File: config.mk
export PLATFORM = asap7
export DESIGN_NAME = pipeline_elastic_unit_flat
export DESIGN_NICKNAME = d
export VERILOG_FILES = /design/src/rtl/pipeline_pkg.sv /design/src/rtl/pipeline_elastic_unit_if.sv /design/src/rtl/pipeline_stage.sv /design/src/rtl/pipeline_elastic_unit.sv /design/src/flat_wrapper.sv
export SDC_FILE = /design/constraint.sdc
export NUM_CORES = 1
export LEC_CHECK = 0
export BUFFER_PORTS_ARGS = -buffer_cell BUFx2_ASAP7_75t_R
export CAP_MARGIN = 20
export CELL_PAD_IN_SITES_DETAIL_PLACEMENT = 1
export CELL_PAD_IN_SITES_GLOBAL_PLACEMENT = 1
export CORE_MARGIN = 1
export CORE_UTILIZATION = 42
export CORNER = TC
export DETAILED_ROUTE_END_ITERATION = 6
export PLACE_DENSITY = 0.86
export RECOVER_POWER = 25
export SLEW_MARGIN = 20
export SYNTH_ARGS = -nofsm -noshare
export SYNTH_HDL_FRONTEND = slang
export SYNTH_SLANG_ARGS = --single-unit
File: constraint.sdc
# times in ps, capacitances in fF
create_clock -name clk -period 210 [get_ports clk]
set_input_delay 42 -clock clk [delete_from_list [all_inputs] [get_ports clk]]
set_output_delay 42 -clock clk [all_outputs]
set_load 3 [all_outputs]
File: src/rtl/pipeline_pkg.sv
// rtl/pipeline_pkg.sv - shared constants and helpers for the elastic pipeline
package pipeline_pkg;

    localparam int STALL_BUBBLE = 0;
    localparam int STALL_HOLD   = 1;

    // Occupancy counts 0..depth inclusive, so it needs one more code than depth.
    function automatic int clog2p1(input int depth);
        return $clog2(depth + 1);
    endfunction

endpackage

File: src/rtl/pipeline_elastic_unit_if.sv
// rtl/pipeline_elastic_unit_if.sv - producer/consumer handshake bundle for the elastic pipeline
interface pipeline_elastic_unit_if #(
    parameter int WIDTH = 32
) ();

    logic [WIDTH-1:0] in_data;
    logic             in_valid;
    logic             in_ready;
    logic [WIDTH-1:0] out_data;
    logic             out_valid;
    logic             out_ready;

    modport master (
        output in_data,
        output in_valid,
        output out_ready,
        input  in_ready,
        input  out_data,
        input  out_valid
    );

    modport slave (
        input  in_data,
        input  in_valid,
        input  out_ready,
        output in_ready,
        output out_data,
        output out_valid
    );

endinterface

File: src/rtl/pipeline_stage.sv
// rtl/pipeline_stage.sv - one valid+data slice of the elastic pipeline
module pipeline_stage #(
    parameter int WIDTH = 32
) (
    input  logic             clk,
    input  logic             reset_n,
    input  logic             en,
    input  logic             flush,
    input  logic             bubble_clr,
    input  logic             src_valid,
    input  logic [WIDTH-1:0] src_data,
    output logic             valid,
    output logic [WIDTH-1:0] data
);

    always_ff @(posedge clk) begin
        if (!reset_n) begin
            valid <= 1'b0;
            data  <= '0;
        end else if (flush) begin
            valid <= 1'b0;
            data  <= '0;
        end else if (bubble_clr) begin
            valid <= 1'b0;
        end else if (en) begin
            valid <= src_valid;
            // Data only moves with a valid source so an empty stage keeps its last value.
            if (src_valid) begin
                data <= src_data;
            end
        end
    end

endmodule

File: src/rtl/pipeline_elastic_unit.sv
// rtl/pipeline_elastic_unit.sv - DEPTH-stage stallable, flushable pipeline with bubble collapse
module pipeline_elastic_unit
    import pipeline_pkg::*;
#(
    parameter int WIDTH      = 32,
    parameter int DEPTH      = 3,
    parameter int STALL_MODE = STALL_HOLD
) (
    input  logic                          clk,
    input  logic                          reset_n,
    input  logic                          flush,
    input  logic                          stall,
    pipeline_elastic_unit_if.slave        bus,
    output logic [clog2p1(DEPTH)-1:0]     occupancy
);

    localparam int  OW          = clog2p1(DEPTH);
    localparam logic BUBBLE_MODE = (STALL_MODE == STALL_BUBBLE);

    logic [DEPTH:0]   valid;
    logic [WIDTH-1:0] data [DEPTH+1];
    logic [DEPTH:1]   en_raw;
    logic [DEPTH:1]   en;
    logic             hold;
    logic             bubble_clr;

    assign valid[0] = bus.in_valid;
    assign data[0]  = bus.in_data;

    // Enables ripple from the output back so any empty stage lets upstream advance.
    always_comb begin
        en_raw        = '0;
        en_raw[DEPTH] = !valid[DEPTH] || bus.out_ready;
        for (int i = DEPTH - 1; i >= 1; i--) begin
            en_raw[i] = !valid[i] || en_raw[i+1];
        end
    end

    assign hold       = stall || flush;
    assign en         = hold ? '0 : en_raw;
    assign bubble_clr = stall && BUBBLE_MODE;

    for (genvar i = 1; i <= DEPTH; i++) begin : g_stage
        pipeline_stage #(
            .WIDTH (WIDTH)
        ) u_stage (
            .clk        (clk),
            .reset_n    (reset_n),
            .en         (en[i]),
            .flush      (flush),
            .bubble_clr (bubble_clr),
            .src_valid  (valid[i-1]),
            .src_data   (data[i-1]),
            .valid      (valid[i]),
            .data       (data[i])
        );
    end

    always_comb begin
        occupancy = '0;
        for (int i = 1; i <= DEPTH; i++) begin
            occupancy = occupancy + OW'(valid[i]);
        end
    end

    // Output valid is masked so no consumer handshake can complete during stall or flush.
    assign bus.in_ready  = en[1];
    assign bus.out_valid = valid[DEPTH] && !hold;
    assign bus.out_data  = data[DEPTH];

endmodule

File: src/flat_wrapper.sv
// flat-port wrapper written by rule: the top's interface ports become plain ports
module pipeline_elastic_unit_flat import pipeline_pkg::*;
#(
    parameter int WIDTH      = 32,
    parameter int DEPTH      = 3,
    parameter int STALL_MODE = STALL_HOLD
)
  (clk, reset_n, flush, stall, occupancy, bus_in_data, bus_in_valid, bus_out_ready, bus_in_ready, bus_out_data, bus_out_valid);
  pipeline_elastic_unit_if #(.WIDTH(WIDTH)) bus_i ();
  input  logic clk;
  input  logic reset_n;
  input  logic flush;
  input  logic stall;
  output logic [clog2p1(DEPTH)-1:0] occupancy;
  input wire logic [$bits(bus_i.in_data)-1:0] bus_in_data;
  input wire logic [$bits(bus_i.in_valid)-1:0] bus_in_valid;
  input wire logic [$bits(bus_i.out_ready)-1:0] bus_out_ready;
  output wire logic [$bits(bus_i.in_ready)-1:0] bus_in_ready;
  output wire logic [$bits(bus_i.out_data)-1:0] bus_out_data;
  output wire logic [$bits(bus_i.out_valid)-1:0] bus_out_valid;
  assign bus_i.in_data = bus_in_data;
  assign bus_i.in_valid = bus_in_valid;
  assign bus_i.out_ready = bus_out_ready;
  assign bus_in_ready = bus_i.in_ready;
  assign bus_out_data = bus_i.out_data;
  assign bus_out_valid = bus_i.out_valid;
  pipeline_elastic_unit #(.WIDTH(WIDTH), .DEPTH(DEPTH), .STALL_MODE(STALL_MODE)) u_core (.clk(clk), .reset_n(reset_n), .flush(flush), .stall(stall), .bus(bus_i), .occupancy(occupancy));
endmodule
==> metrics.txt <==
outcome finished, violations left; violated checks negative setup slack; Root Buffer BUFx4; FF-to-FF Start u_core.g_stage[1].u_stage.valid; Worst Tran Pin Value 89.0 ps; Util after Layout 0.513; ANT cells 0; Initial Utilization 0.429; wire per inst 2.33 um; max cap viols 0; CP Cell Sequence BUFx3 -> INVx2 -> FAx1 -> INVx1 -> BUFx3; Period minus WS final roughly 290 ps; Leakage Power 0.0794 uW; hold_buf cts 0; Max-Slew Margin vs Limit 0.722; io pins 74; r2r setup slk -33 ps; All-Layer GR Usage 0.0790; Worst path most repeated cell BUFx3; die span in x between 10 and 15 um; clock transition at the registers of the reported paths approximately 30 ps; delay-heaviest family, CP buffers and inverters; sequential area share after synthesis 0.431; CTS Buf Count 9; Syn Inst Count approximately 460; period utilization 1.36; Synth Cell Area between 60 and 70 sq um; worst hold start bus_in_valid; DRC viols 0; first-pass GRT wire length 2160 um; FF+latch count, synth ~100; Worst R2R End u_core.g_stage[2].u_stage.data[26]; DRT Wirelength about 1500 um; share of layout cells above drive strength 1 0.416; Core Box Area 156 sq um; Req. time, crit path between 150 and 200 ps; crit-path max cell delay just under 70 ps; synth unique cells 20; pin count of the biggest net entering global routing 39; post-route setup slack -75.3 ps; die height around 15 um; vias in the first global route roughly 4400; Critical Path End Type primary output; Syn Nets 500; die area 214 sq um; post-detail-place hpwl between 800 and 900 um; Clock Skew roughly 4.7 ps; cell area power density 13100 mW/mm^2; Vias about 4300; placed cells between 500 and 600; Slew Limit Fails 0; worst-path maximum fanout 4; Initial DRT Pass Iterations 3; fmax 3.50 GHz; Hold Crit Depth 3; CTS Sinks 99; CP Launch Type register; CTS tree built; Ys Warns 1; Setup-failing EPs final 100; RSZ-0062 raised after global routing yes; Final GP Congestion 0.525; Hold Slack about 9 ps; worst hold path class in2reg; Final Non-Filler Cells approximately 620; H-tree level count 3; Mean Syn Cell Area 0.145 sq um; CP arrival between 200 and 250 ps; PortBufs between 70 and 80; row cnt 46; type of the worst setup path reg2out; Filler Cells Inserted 950; Overflow after GRT 0; Layout area overhead 19.6%; CP Buf/Inv Count 4; Worst VDD drop between 5000 and 6000 uV; DR vias/cell 6.96; WHS Endpoint u_core.g_stage[1].u_stage.valid; Clock Latency Late Sink 66 ps; NumNets Final roughly 570; Starting DRT DRC Count 103; commonest non-fill, non-tap cells in the layout DFFHQNx1, AOI211x1, INVx1; R2R depth 5; Crit-path slowest cell DFFHQNx1; number of routed nets with antenna violations 0; maximum clock insertion buffer count 2; final hold vios 0; commonest non-fill, non-tap cell in the layout DFFHQNx1
[metal layers]
| layer | wire [um] | track usage | part of all wire |
|---|---|---|---|
| M2 | 541 | 0.171 | 0.37 |
| M3 | 733 | 0.166 | 0.51 |
| M4 | 120 | 0.0229 | 0.083 |
| M5 | 54 | 0.0242 | 0.037 |
| M6 | 0 | 0 | 0 |
| M7 | 0 | 0 | 0 |
[worst min-delay path: cells and delay by family]
family	cells	cell delay (ps)
buffers and inverters	1	22
AND/OR/NAND/NOR	1	17
AO/OA/AOI/OAI	1	10
[flip-flops by register name, indices dropped and copies added (netlist names)]
signal,flops
u_core.g_stage.u_stage.data,96
u_core.g_stage.u_stage.valid,3
[cell families after synthesis]
logic type / after synthesis / synth area share
compound gates: 166 / 0.357
fa+ha+maj: 1 / 0.00304
buf+inv: 148 / 0.136
flops: 99 / 0.431
simple gates: 47 / 0.0737
[cell type report]
class	instances	area [sq um]	share of cell area
Timing Repair Buffer	131	13.4	0.167
Inverter	71	3.12	0.0389
Tap cell	92	2.68	0.0335
Multi-Input combinational cell	214	29.4	0.367
Clock buffer	14	2.27	0.0284
Sequential cell	99	28.9	0.360
Clock inverter	2	0.394	0.00491
[power by group]
part / leakage, uW / total (uW) / internal [uW] / switching [uW]
Clock: 0.00341 / 415 / 222 / 193
Sequential: 0.0217 / 564 / 560 / 3.83
Combinational: 0.0543 / 68.8 / 28.6 / 40.2
Total: 0.0794 / 1050 / 811 / 237
[worst max-delay path by stage]
stage,start,to,slack [ps],cells after the start
after global placement,u_core.g_stage[2].u_stage.valid,occupancy[0],-15,5
after CTS,u_core.g_stage[2].u_stage.valid,occupancy[0],-75,5
final,u_core.g_stage[2].u_stage.valid,occupancy[0],-75,5
after floorplan,u_core.g_stage[2].u_stage.valid,bus_in_ready,-9,3
after detailed placement,u_core.g_stage[2].u_stage.valid,occupancy[0],-16,5
after global routing,u_core.g_stage[2].u_stage.valid,occupancy[0],-85,5
[metrics by stage]
| stage | instance area [sq um] | setup TNS, ps | power (uW) | setup slack [ps] |
|---|---|---|---|---|
| floorplan | 67.4 | -259 | 633 | -9.45 |
| global placement | 72.7 | -433 | 652 | -14.8 |
| detailed placement | 72.7 | -704 | 653 | -16.2 |
| CTS | 77.8 | -1639 | 1050 | -74.8 |
| global route | 80.2 | -3342 | 1070 | -84.6 |
| finish | 80.2 | -2798 | 1050 | -75.3 |
[cells in the mapped netlist]
library cell	n	share of area
AOI21x1	3	0.0052
BUFx2	67	0.073
NAND2x2	1	0.0022
BUFx6f	4	0.0087
NAND3x2	1	0.0043
INVx1	71	0.046
FAx1	1	0.0030
OR2x2	1	0.0013
NOR3x1	1	0.0024
AND2x2	1	0.0013
AND4x1	32	0.049
BUFx3	6	0.0078
AOI211x1	96	0.25
OR4x2	1	0.0017
AO21x1	3	0.0039
NOR2x1	4	0.0052
OA21x2	64	0.097
OR3x1	4	0.0052
DFFHQNx1	99	0.43
NAND2x1	1	0.0013
[what timing repair did]
action	CTS	global route
setup buffers	3	7
setup endpoints to repair	93	109
cloned	9	7
gates resized for setup	43	36
endpoints found under the hold margin	0	0
pin swaps	5	9
Note: power is estimated with default switching activity, not from simulation.
